<file path="config.mk">
export PLATFORM = asap7
export DESIGN_NAME = accumulator_loader
export DESIGN_NICKNAME = d
export VERILOG_FILES = /design/src/rtl/accumulator_loader.sv
export SDC_FILE = /design/constraint.sdc
export NUM_CORES = 1
export LEC_CHECK = 0
export CORE_ASPECT_RATIO = 1.1
export CORE_UTILIZATION = 55
export CORNER = WC
export DETAILED_ROUTE_END_ITERATION = 8
export DONT_BUFFER_PORTS = 1
export PLACE_DENSITY_LB_ADDON = 0.15
export SYNTH_ARGS = -nofsm -noshare
export SYNTH_HDL_FRONTEND = slang
export SYNTH_SLANG_ARGS = --single-unit
</file>
<file path="constraint.sdc">
# times in ps, capacitances in fF
create_clock -name proc_clk -period 2310 [get_ports proc_clk]
set_clock_uncertainty 5 [all_clocks]
set_input_delay 693 -clock proc_clk [delete_from_list [all_inputs] [get_ports proc_clk]]
set_output_delay 693 -clock proc_clk [all_outputs]
set_load 1 [all_outputs]
</file>
<file path="src/rtl/accumulator_loader.sv">
// accumulator_loader
// Feeds operand words into the accumulator memory. Words from the source go
// into a small FIFO. While a batch is active, they are issued one per cycle
// on a load bus where a nonzero value means "one valid word". Issue pauses
// while the memory reports full, and the batch ends after NUM_WORDS words.
// A zero word cannot be shown on the load bus, so accepted zeros are counted
// and dropped instead of being queued.

module accumulator_loader #(
  parameter int WIDTH     = 32,
  parameter int DEPTH     = 8,
  parameter int NUM_WORDS = 16
) (
  input  logic             proc_clk,
  input  logic             reset,
  input  logic             in_valid,
  input  logic [WIDTH-1:0] in_data,
  output logic             in_ready,
  input  logic             start,
  input  logic             mem_full,
  output logic [WIDTH-1:0] load_out,
  output logic             busy,
  output logic             done,
  output logic [7:0]       issued_count,
  output logic [7:0]       zero_drops
);

  localparam int AW = $clog2(DEPTH);
  localparam logic [AW:0] FULL_CNT = (AW+1)'(DEPTH);
  localparam logic [AW:0] CNT_ONE  = (AW+1)'(1);
  localparam logic [AW-1:0] PTR_ONE = AW'(1);
  localparam logic [7:0] LAST_IDX = 8'(NUM_WORDS - 1);

  typedef enum logic [1:0] {
    ST_IDLE = 2'd0,
    ST_LOAD = 2'd1,
    ST_DONE = 2'd2
  } state_t;

  state_t           r_state;
  state_t           w_state_next;
  logic [WIDTH-1:0] r_mem [DEPTH];
  logic [AW-1:0]    r_wptr;
  logic [AW-1:0]    r_rptr;
  logic [AW:0]      r_count;
  logic [WIDTH-1:0] r_load;
  logic             r_busy;
  logic             r_done;
  logic [7:0]       r_issued;
  logic [7:0]       r_zero_drops;

  logic w_accept;
  logic w_push;
  logic w_zero;
  logic w_pop;
  logic w_last;
  logic w_clear_issued;

  // in_ready comes straight from the registered occupancy, in every state.
  assign in_ready = (r_count < FULL_CNT);

  assign w_accept = in_valid & in_ready;
  assign w_push   = w_accept & (in_data != {WIDTH{1'b0}});
  assign w_zero   = w_accept & (in_data == {WIDTH{1'b0}});
  // A pop takes the head only. A word pushed in the same cycle is never bypassed.
  assign w_pop    = (r_state == ST_LOAD) & (r_count != {(AW+1){1'b0}}) & ~mem_full;
  assign w_last   = w_pop & (r_issued == LAST_IDX);

  assign load_out     = r_load;
  assign busy         = r_busy;
  assign done         = r_done;
  assign issued_count = r_issued;
  assign zero_drops   = r_zero_drops;

  // Next-state logic for the batch controller; start is ignored while loading.
  always_comb begin
    w_state_next   = r_state;
    w_clear_issued = 1'b0;
    case (r_state)
      ST_IDLE: begin
        if (start) begin
          w_state_next = ST_LOAD;
        end else begin
          w_state_next = ST_IDLE;
        end
      end
      ST_LOAD: begin
        if (w_last) begin
          w_state_next = ST_DONE;
        end else begin
          w_state_next = ST_LOAD;
        end
      end
      ST_DONE: begin
        if (start) begin
          w_state_next   = ST_LOAD;
          w_clear_issued = 1'b1;
        end else begin
          w_state_next = ST_DONE;
        end
      end
      default: begin
        w_state_next = ST_IDLE;
      end
    endcase
  end

  // State register, plus busy/done registered to match the state they flag.
  always_ff @(posedge proc_clk) begin
    if (reset) begin
      r_state <= ST_IDLE;
      r_busy  <= 1'b0;
      r_done  <= 1'b0;
    end else begin
      r_state <= w_state_next;
      r_busy  <= (w_state_next == ST_LOAD);
      r_done  <= (w_state_next == ST_DONE);
    end
  end

  // FIFO storage. No reset is needed because reset flushes the pointers.
  always_ff @(posedge proc_clk) begin
    if (w_push) begin
      r_mem[r_wptr] <= in_data;
    end
  end

  // FIFO pointers wrap naturally; occupancy is kept as a separate counter.
  always_ff @(posedge proc_clk) begin
    if (reset) begin
      r_wptr  <= {AW{1'b0}};
      r_rptr  <= {AW{1'b0}};
      r_count <= {(AW+1){1'b0}};
    end else begin
      if (w_push) begin
        r_wptr <= r_wptr + PTR_ONE;
      end
      if (w_pop) begin
        r_rptr <= r_rptr + PTR_ONE;
      end
      case ({w_push, w_pop})
        2'b10:   r_count <= r_count + CNT_ONE;
        2'b01:   r_count <= r_count - CNT_ONE;
        default: r_count <= r_count;
      endcase
    end
  end

  // Load bus: a popped word is shown for exactly one cycle, otherwise zero.
  always_ff @(posedge proc_clk) begin
    if (reset) begin
      r_load <= {WIDTH{1'b0}};
    end else if (w_pop) begin
      r_load <= r_mem[r_rptr];
    end else begin
      r_load <= {WIDTH{1'b0}};
    end
  end

  // Count of words issued in the current batch; it restarts when DONE is left.
  always_ff @(posedge proc_clk) begin
    if (reset) begin
      r_issued <= 8'd0;
    end else if (w_clear_issued) begin
      r_issued <= 8'd0;
    end else if (w_pop) begin
      r_issued <= r_issued + 8'd1;
    end
  end

  // Saturating count of zero words that were accepted and then discarded.
  always_ff @(posedge proc_clk) begin
    if (reset) begin
      r_zero_drops <= 8'd0;
    end else if (w_zero && (r_zero_drops != 8'hFF)) begin
      r_zero_drops <= r_zero_drops + 8'd1;
    end
  end

endmodule
</file>
Word-level counts from Yosys, hierarchy flattened
Memory sizes are Yosys's and may differ from the RTL's. A register that Yosys moved wholly into a read port is not among the register bits. Cells that the tools add are included.

Output and inout port bits: 51. Logic and storage cells: 49. Register bits after elaboration: 30. Memories: 1. RAM bits: 256.

Multiplexer cells: 9. Bitwise operators: 8. Order comparisons: 1. Eq/ne operators: 8. Reductions and logical operators: 8. $add $sub $neg: 6.

Memories: r_mem (words 8, width 32, rd ports 1, clocked after memory_dff 1, wr ports 1, RTL line 42) `logic [WIDTH-1:0] r_mem [DEPTH];`.

Operators by type and width (count): $logic_not 32->1 (1); $reduce_bool 32->1 (1); $add 8x1->8 const B (2); $eq 8x4->1 const B (1); $ne 8x8->1 const B (1); $pmux 4 s2 (1); $add 3x1->3 const B (2); $and 1x1->1 (6); $eq 2x1->1 const B (3); $eq 2x2->1 const B (3); $pmux 2 s3 (1); $mux 1 (5); $add 4x1->4 const B (1); $lt 4x4->1 const B (1); $mux 2 (2); $reduce_bool 4->1 (1); $reduce_or 2->1 (2); $sub 4x1->4 const B (1); $logic_not 2->1 (1); $not 1->1 (2); $reduce_bool 2->1 (1); $logic_and 1x1->1 (1).

Longest topological paths before layout
Gate-level depths: netlist (run 1).

Depth in word-level cells: 7. Depth in mapped cells: 12. Gate-level depth less buffers: 10.

Worst setup path before layout (run 1)
Ideal clock, no wire load.

Path kind: input-to-reg. From: input in_data[10]. To: register r_count[1]. Data arrival time: 1205.4 ps. Setup time: 28.3 ps. Cell stages on the path: 11. Path slack: 1071.3 ps. Required time: 2276.7 ps. Path through: BUFx2 OR4x1 OR5x1 NOR2x1 AO21x1 BUFx2 AND2x2 FAx1 OR4x1 AOI21x1 OR4x1.

Word-level cells in the longest chain between the ends: 4. Elaborated cells on any way between the ends: 6. Those cells by class: eq/ne (2); mux (1); bitwise (1); reduce/logical (2).

RTL lines: start, declared (RTL line 17) `input logic [WIDTH-1:0] in_data,`; $reduce_bool 32->1 * (RTL line 63) `assign w_push = w_accept & (in_data != {WIDTH{1'b0}});`; $and 1x1->1 * (RTL line 63); $eq 2x1->1 / $eq 2x2->1 (equally long branches) (RTL line 141) `case ({w_push, w_pop})`; $pmux 4 s2 / $reduce_bool 2->1 (equally long branches); end signal, assigned (RTL line 142) `2'b10: r_count <= r_count + CNT_ONE;`; end signal, assigned (RTL line 143) `2'b01: r_count <= r_count - CNT_ONE;`; end signal, assigned (RTL line 144) `default: r_count <= r_count;`; end, declared (RTL line 45) `logic [AW:0] r_count;`.

Every way passes the cells marked *; elsewhere a longest branch is shown, timed or not. A chain may end at the register's enable or synchronous reset.

Worst setup path after layout (run 1)
From: input in_data[9]. To: memory r_mem[7][2].

Word-level cells in the longest chain between the ends: 4.

RTL lines: $reduce_bool 32->1 (RTL line 63); $and 1x1->1 (RTL line 63); $mux 1 (RTL line 123) `if (w_push) begin`; $mux 1 (not written as such) (RTL line 124) `r_mem[r_wptr] <= in_data;`; end, declared (RTL line 42).

No other way between the ends.

==> results of run 1 <==
## placed cells by master (no fill, tap or decap), types with 2 or more instances in the layout
master	Yosys	final
AND2x2	13	13
AND3x1	47	47
AND3x2	4	4
AND4x1	6	6
AO211x2	8	8
AO21x1	9	9
AOI21x1	5	5
BUFx2	72	21
BUFx3	18	3
BUFx4	0	5
BUFx4f	0	9
BUFx5	0	2
BUFx8	0	36
DFFHQNx1	316	313
DFFHQNx2	0	2
INVx1	194	192
INVx2	0	2
NAND2x1	395	395
NOR2x1	5	5
OA211x2	132	132
OA21x2	259	259
OAI21x1	6	6
OR2x2	4	4
OR3x1	76	76
OR4x1	14	14
OR5x1	9	9
XNOR2x2	6	6
## sequential cells by signal, indices dropped and copies added (netlist names)
name,count
load_out,32
r_mem,256
issued_count,8
r_state,2
zero_drops,8
r_count,4
r_rptr,3
r_wptr,3
## worst register-to-register path: cells and delay by family, from the launching register on
family,cells,stage delay (ps)
AO/OA/AOI/OAI,1,60
buffers and inverters,2,346
flip-flops,1,187
AND/OR/NAND/NOR,3,126
## metrics by stage
step	std cells	utilization	hold WS (ps)	total power [mW]	setup WS (ps)
final	1742	0.552	83.8	0.349	1082
after global routing	1742	0.552	87.3	0.360	1078
after CTS	1742	0.552	84.1	0.350	1094
after detailed placement	1679	0.529	83.8	0.254	948
after global placement	1679	0.529	83.1	0.254	949
after floorplan	1654	-	76.1	0.254	1071
## cell type report
class                   instances  area, sq um  share of cell area
repair buffers                 14         1.15             0.00539
well taps                     152         4.43              0.0208
inverters                     194         8.51              0.0399
multi-input cells            1003         98.3               0.460
flip-flops and latches        316         92.2               0.432
clock buffers                  63         8.94              0.0419
## power by group through the flow
stage	Sequential, mW	Combinational (mW)	Clock (mW)
4_1_cts	0.184	0.0670	0.0994
2_1_floorplan	0.186	0.0677	0
6_report	0.184	0.0670	0.0981
5_1_grt	0.185	0.0707	0.104
3_3_place_gp	0.188	0.0659	0
3_5_place_dp	0.188	0.0666	0
## logic make-up after synthesis
group,synth area share
and+or+nand+nor,0.237
buffers and inverters,0.116
adders and majority gates,0.000947
xor gates and xnor gates,0.00528
DFF,0.428
AOI/OAI and AO/OA,0.212
## worst paths after layout
kind	endpoint	start
setup reg to reg	load_out[16]	r_rptr[0]
hold / removal	zero_drops[7]	zero_drops[7]
setup / recovery	r_mem[7][2]	in_data[9]
hold reg to reg	zero_drops[7]	zero_drops[7]
## per-layer routing
metal	wire [um]	up-vias	track usage	share of wire
M3	1920	500	0.205	0.49
M1	-	5229	-	-
M6	0	0	0	0
M5	107	0	0.0201	0.027
M4	276	107	0.0257	0.071
M7	0	-	0	0
M2	1600	7083	0.232	0.41
==> results.yml, run 1 <==
clock_tree:
  cts_made_buffers: 39
  hold_buffers: 0
  clk_latency_ps: 141
  post_cts_resize_count: 0
  htree_levels: 2
  clkTransAtPathRegs_ps: 22
  clock-sinks: 316
  cts_tree: "built"
  clock-root-buffer: "BUFx4"
  cts.path.max_buffers: 3
  postCtsSetupBuffers: 0
route:
  ant_nets: 0
  first_pass_iters: 4
  wl_um: 3900
  drtIter0Drc: 232
  drc_errors: 0
  routed-via-count: 12919
  wl_per_cell_um: 2.24
  vias_per_cell: 7.42
placed_design:
  dp_hpwl_um: 2360
  port-buffer-count: 0
  placed_area_sq_um: 205
  gp_congestion: 0.531
synthesis:
  ys_types: 28
  synthTopCellsByArea: "DFFHQNx1, NAND2x1, OA21x2"
  synth_top_area_frac: 0.428
  yosys.area.top_type: "DFFHQNx1"
  synth_sequential_area_ratio: 0.428
  synth_most_common_cell: "NAND2x1"
  syn_avg_cell_area_sq_um: 0.130
  synth.net_count: 1692
  ys_warn_count: 1
  synth_ff_type: "DFFHQNx1"
  synth_common_cells: "NAND2x1, DFFHQNx1, OA21x2"
  postSynth.asyncResetShare: 0
  synth_area_sq_um: 215
  ys_ff_latch: 316
  postSynthCellCount: 1654
timing:
  fin_crit_sh: 0.531
  final.setup.tns_ps: 0
  setup_violations: 0
  maxSlewViolCount: 0
  clock.fmax_mhz: 815
  rsz0062_at_grt: "no"
  fin_crit_ps: 1228
  final_hold_viol_count: 0
  relSlewSlack: 0.142
  tightest_slew_ps: 275
global_routing:
  overflow: 0
  grt_use_total: 0.0992
  grt_pass1_vias: 11647
  grt_pass1_wl_um: 6110
  grt_max_degree: 81
cells_and_area:
  stdcell_area_sq_um: 214
  fill_cells: 2017
  areaGrowthSynthToFinish_pct: -0.920
  antenna_cells: 0
  nets: 1606
  drive_above_1_share: 0.320
worst_setup_path:
  critPathBufInv: 1
  crit_arrival_ps: 1334
  cp_cell_sequence: "OR4x1 > OR5x1 > NOR2x1 > AO211x2 > BUFx2 > OA21x2"
  end_kind: "flip-flop"
  path_depth: 6
  setup.worst_path.class: "input pin to flip-flop"
  cp_data_required_time_ps: 2417
  reg2reg_slack_ps: 1578
  critPathMaxStageDelay_ps: 172
  crit_fanout: 37
  slowest_stage: "BUFx2"
  reg2reg_depth: 6
  startpoint_type: "input pin"
  path_delay_family: "compound AO/OA/AOI/OAI gates"
min_path:
  holdPathStages: 1
  min-delay-path-class: "flip-flop to flip-flop"
power:
  p_per_area_nw_per_um2: 1630
  switchingPower_mw: 0.0836
  power_frac_comb: 0.192
  p_leak_nw: 2570
  max-vdd-ir-drop_mv: 0.515
  power_frac_seq: 0.527
  clkPwrFrac: 0.281
  p_int_mw: 0.263
  p_sw_frac: 0.240
floorplan:
  die_h_um: 22.8
  core-area_sq_um: 387
  die-area_sq_um: 475
  rows: 76
  ios: 88
  die_w_um: 20.9
  start_util: 0.557
flow_run:
  max-cap-violations: 0
status:
  status: "finished, final reports clean"
Power figures use the tool's default switching activity.
==> run 2: changes to the inputs <==
==> constraint.sdc (replaced) <==
# times in ps, capacitances in fF
create_clock -name proc_clk -period 1079 [get_ports proc_clk]
set_clock_uncertainty 5 [all_clocks]
set_input_delay 323.7 -clock proc_clk [delete_from_list [all_inputs] [get_ports proc_clk]]
set_output_delay 323.7 -clock proc_clk [all_outputs]
set_load 1 [all_outputs]
==> results.yml, run 2 (synthesized netlist as in run 1, its figures left out) <==
status:
  status: "finished, final reports clean"
floorplan:
  die-area_sq_um: 475
  die_w_um: 20.9
  die_h_um: 22.8
  start_util: 0.557
  core-area_sq_um: 387
  ios: 88
  rows: 76
clock_tree:
  cts_tree: "built"
  cts.path.max_buffers: 3
  postCtsSetupBuffers: 0
  hold_buffers: 0
  clock-sinks: 316
  htree_levels: 2
  cts_made_buffers: 40
  clock-root-buffer: "BUFx4"
  clk_latency_ps: 147
  clkTransAtPathRegs_ps: 23
  post_cts_resize_count: 0
cells_and_area:
  mostFrequentLayoutCell: "NAND2x1"
  nets: 1616
  largest_register_ffs: 256
  areaGrowthSynthToFinish_pct: 0.136
  layout_common_cells: "NAND2x1, DFFHQNx1, OA21x2"
  max_flop_register: "r_mem"
  stdcell_area_sq_um: 216
  fill_cells: 1987
  fin_util: 0.558
  antenna_cells: 0
  instances_no_fill: 1757
  drive_above_1_share: 0.326
route:
  first_pass_iters: 4
  wl_per_cell_um: 2.20
  routed-via-count: 13122
  ant_nets: 0
  wl_um: 3870
  drtIter0Drc: 221
  vias_per_cell: 7.47
  drc_errors: 0
timing:
  final_hold_viol_count: 0
  final.setup.tns_ps: 0
  maxSlewViolCount: 0
  relSlewSlack: 0.119
  fin_crit_sh: 0.743
  fin_crit_ps: 802
  setup_violations: 0
  rsz0062_at_grt: "no"
  tightest_slew_ps: 282
  clock.fmax_mhz: 1250
worst_setup_path:
  cp_data_required_time_ps: 1207
  startpoint_type: "input pin"
  critPathMaxStageDelay_ps: 117
  cp_common_cell: "OR4x1"
  slowest_stage: "FAx1"
  reg2reg_slack_ps: 468
  crit_arrival_ps: 930
  end_kind: "flip-flop"
  crit_fanout: 12
  cp_cell_sequence: "OR4x1 > OR5x1 > NOR2x1 > AO21x1 > AND2x2 > FAx1 > OR4x1 > NAND2x1 > OR4x1"
  setup.worst_path.class: "input pin to flip-flop"
  reg2reg_depth: 7
global_routing:
  grt_use_total: 0.0991
  overflow: 0
  grt_pass1_wl_um: 6060
  grt_pass1_vias: 11867
  grt_max_degree: 100
placed_design:
  dpl.cell_count: 1688
  placed_area_sq_um: 206
  port-buffer-count: 0
  dp_hpwl_um: 2280
  gp_congestion: 0.534
flow_run:
  max-cap-violations: 0
power:
  max-vdd-ir-drop_mv: 0.933
  power_frac_comb: 0.185
  p_per_area_nw_per_um2: 3520
  p_sw_frac: 0.240
  p_int_mw: 0.575
  power_frac_seq: 0.515
  p_leak_nw: 2630
  total_power_mw: 0.760
  clkPwrFrac: 0.299
  switchingPower_mw: 0.182
min_path:
  holdPathStages: 1
  min-delay-path-class: "flip-flop to flip-flop"
[run 2: cell type report]
type / instances / area [sq um] / area share
timing repair buffer: 23 / 2.39 / 0.0111
clock inverter: 3 / 0.248 / 0.00115
sequential: 316 / 92.2 / 0.427
inverter: 194 / 8.51 / 0.0395
tap: 152 / 4.43 / 0.0205
multi-input combinational: 1003 / 98.3 / 0.455
clock buffer: 66 / 9.72 / 0.0451
[run 2: per-stage QoR]
step | setup WS [ps] | hold WS [ps]
after floorplan | 210 | 76.1
after global placement | 146 | 82.0
after detailed placement | 133 | 82.8
after CTS | 290 | 83.6
after global routing | 276 | 87.3
final | 277 | 81.6
[run 2: power by group through the flow]
stage	clock (mW)	sequential [mW]	combinational [mW]
2_1_floorplan	0	0.397	0.143
3_3_place_gp	0	0.401	0.139
3_5_place_dp	0	0.401	0.140
4_1_cts	0.231	0.392	0.141
5_1_grt	0.241	0.395	0.149
6_report	0.228	0.392	0.141
[run 2: final timing paths]
path / start / endpoint
setup / recovery: in_data[9] / r_count[1]
hold / removal: zero_drops[7] / zero_drops[7]
setup reg to reg: r_count[3] / r_count[1]
hold reg to reg: zero_drops[7] / zero_drops[7]
[run 2: routing by layer]
metal | global-route usage | routed length (um)
M2 | 0.230 | 1580
M3 | 0.199 | 1830
M4 | 0.0275 | 330
M5 | 0.0277 | 132
M6 | 0 | 0
M7 | 0 | 0
[run 2: worst max-delay path: cells and delay by family]
family	cells	cell delay, ps
adder cells (fa/ha/maj)	1	117
AND/OR/NAND/NOR	7	391
AO/OA/AOI/OAI	1	92
==> run 3: changes to the inputs <==
--- a/config.mk
+++ b/config.mk
@@ -5,6 +5,7 @@
 export SDC_FILE = /design/constraint.sdc
 export NUM_CORES = 1
 export LEC_CHECK = 0
+export ABC_AREA = 1
 export CORE_ASPECT_RATIO = 1.1
 export CORE_UTILIZATION = 55
 export CORNER = WC
==> constraint.sdc (replaced) <==
# times in ps, capacitances in fF
create_clock -name proc_clk -period 780 [get_ports proc_clk]
set_clock_uncertainty 5 [all_clocks]
set_input_delay 234 -clock proc_clk [delete_from_list [all_inputs] [get_ports proc_clk]]
set_output_delay 234 -clock proc_clk [all_outputs]
set_load 1 [all_outputs]
==> results.yml, run 3 <==
status:
  status: "finished, final reports clean"
cells_and_area:
  largest_register_ffs: 256
  drive_above_1_share: 0.179
  nets: 1685
  fin_util: 0.578
  multi_input_area_sq_um: 97.8
  seq_area_sq_um: 92.2
  antenna_cells: 0
  mostFrequentLayoutCell: "INVx1"
  areaGrowthSynthToFinish_pct: 4.38
  max_flop_register: "r_mem"
  instances_no_fill: 1826
  fill_cells: 1995
  stdcell_area_sq_um: 222
  layout_common_cells: "INVx1, DFFHQNx1, OAI21x1"
worst_setup_path:
  crit_arrival_ps: 680
  end_kind: "flip-flop"
  startpoint_type: "input pin"
  crit_fanout: 20
  setup.worst_path.class: "input pin to flip-flop"
  cp_data_required_time_ps: 882
timing:
  tightest_slew_ps: 230
  rsz0062_at_grt: "no"
  timing.final.ws_setup_ps: 202
  setup_violations: 0
  fin_crit_ps: 578
  maxSlewViolCount: 0
  fin_crit_sh: 0.741
  relSlewSlack: 0.281
  clock.fmax_mhz: 1730
  final.setup.tns_ps: 0
  final_hold_viol_count: 0
  timing.hold.ws_ps: 73.7
clock_tree:
  postCtsSetupBuffers: 0
  clk_latency_ps: 141
  cts.path.max_buffers: 3
  clkTransAtPathRegs_ps: 22
  cts_made_buffers: 39
  post_cts_resize_count: 0
  clock-sinks: 316
  hold_buffers: 0
  htree_levels: 2
  cts_tree: "built"
  clock-root-buffer: "BUFx4"
synthesis:
  syn_avg_cell_area_sq_um: 0.127
  ys_warn_count: 1
  postSynthCellCount: 1671
  synth_most_common_cell: "INVx1"
  synth_ff_type: "DFFHQNx1"
  synth.net_count: 1709
  synth_top_area_frac: 0.434
  synth_area_sq_um: 212
  ys_ff_latch: 316
  synth_sequential_area_ratio: 0.434
  yosys.area.top_type: "DFFHQNx1"
  ys_types: 29
  postSynth.asyncResetShare: 0
  synth_common_cells: "INVx1, DFFHQNx1, OAI21x1"
  synthTopCellsByArea: "DFFHQNx1, OAI21x1, NAND2x1"
placed_design:
  dp_hpwl_um: 2550
  placed_area_sq_um: 212
  port-buffer-count: 0
  dpl.cell_count: 1758
  place_ws_ps: 75.1
  gp_congestion: 0.545
route:
  first_pass_iters: 4
  vias_per_cell: 7.30
  routed-via-count: 13325
  wl_per_cell_um: 2.21
  drtIter0Drc: 233
  drc_errors: 0
  wl_um: 4030
  ant_nets: 0
global_routing:
  grt_use_total: 0.104
  grt_pass1_wl_um: 6340
  grt_pass1_vias: 12242
  overflow: 0
  grt_max_degree: 66
power:
  total_power_mw: 0.979
  max-vdd-ir-drop_mv: 1.36
  p_leak_nw: 2790
  p_per_area_nw_per_um2: 4410
floorplan:
  start_util: 0.554
  die_h_um: 22.6
  rows: 76
  core-area_sq_um: 383
  die_w_um: 20.7
  ios: 88
  die-area_sq_um: 469
flow_run:
  max-cap-violations: 0
min_path:
  min-delay-path-class: "flip-flop to flip-flop"
## run 3: cell types whose count changed after synthesis, moves of 44 or more
cell     delta
OAI21x1   +259
NAND2x1   -145
OA211x2   -131
INVx1     +129
OA21x2     -95
OR3x1      -73
AO221x1    +64
AO21x1     +52
NOR2x1     +44
## run 3: logic make-up (layout without fill, tap and decap cells)
group | after synthesis | count (layout) | share of synthesized area
compound gates | 584 | 584 | 0.310
buf+inv | 422 | 425 | 0.106
simple gates | 341 | 341 | 0.144
flops | 316 | 316 | 0.434
xor+xnor | 7 | 7 | 0.00528
fa+ha+maj | 1 | 1 | 0.000961
## run 3: final timing paths
check | depth (start not counted) | slack, ps | from | end
max | 10 | 202 | in_data[6] | r_mem[3][17]
max reg2reg | 5 | 223 | r_rptr[1] | load_out[7]
min reg2reg | 1 | 74 | zero_drops[7] | zero_drops[7]
min | 1 | 74 | zero_drops[7] | zero_drops[7]
## run 3: area by class of cell
cell class              count  share of cell area
inverters                 323              0.0639
repair buffers             34              0.0155
clock buffers              68              0.0439
flip-flops and latches    316               0.416
well taps                 152              0.0200
multi-input cells         933               0.441
## run 3: where the power goes
group | switching, mW | internal (mW)
registers | 0.0174 | 0.468
logic | 0.101 | 0.0806
clock network | 0.131 | 0.178
total | 0.249 | 0.727
## run 3: routing by layer
layer  routed length, um  GRT usage
M2                  1620      0.247
M3                  1970      0.215
M4                   341     0.0245
M5                   102     0.0199
M6                     0          0
M7                     0          0
## run 3: worst max-delay path, cell delays in order
cell and delay (ps):
NOR2x1 23, NAND2x1 21, NOR2x1 26, NAND2x1 26, OAI21x1 54, NOR2x2 73
NAND2x2 95, BUFx6f 71, NAND2x1 26, OAI21x1 15
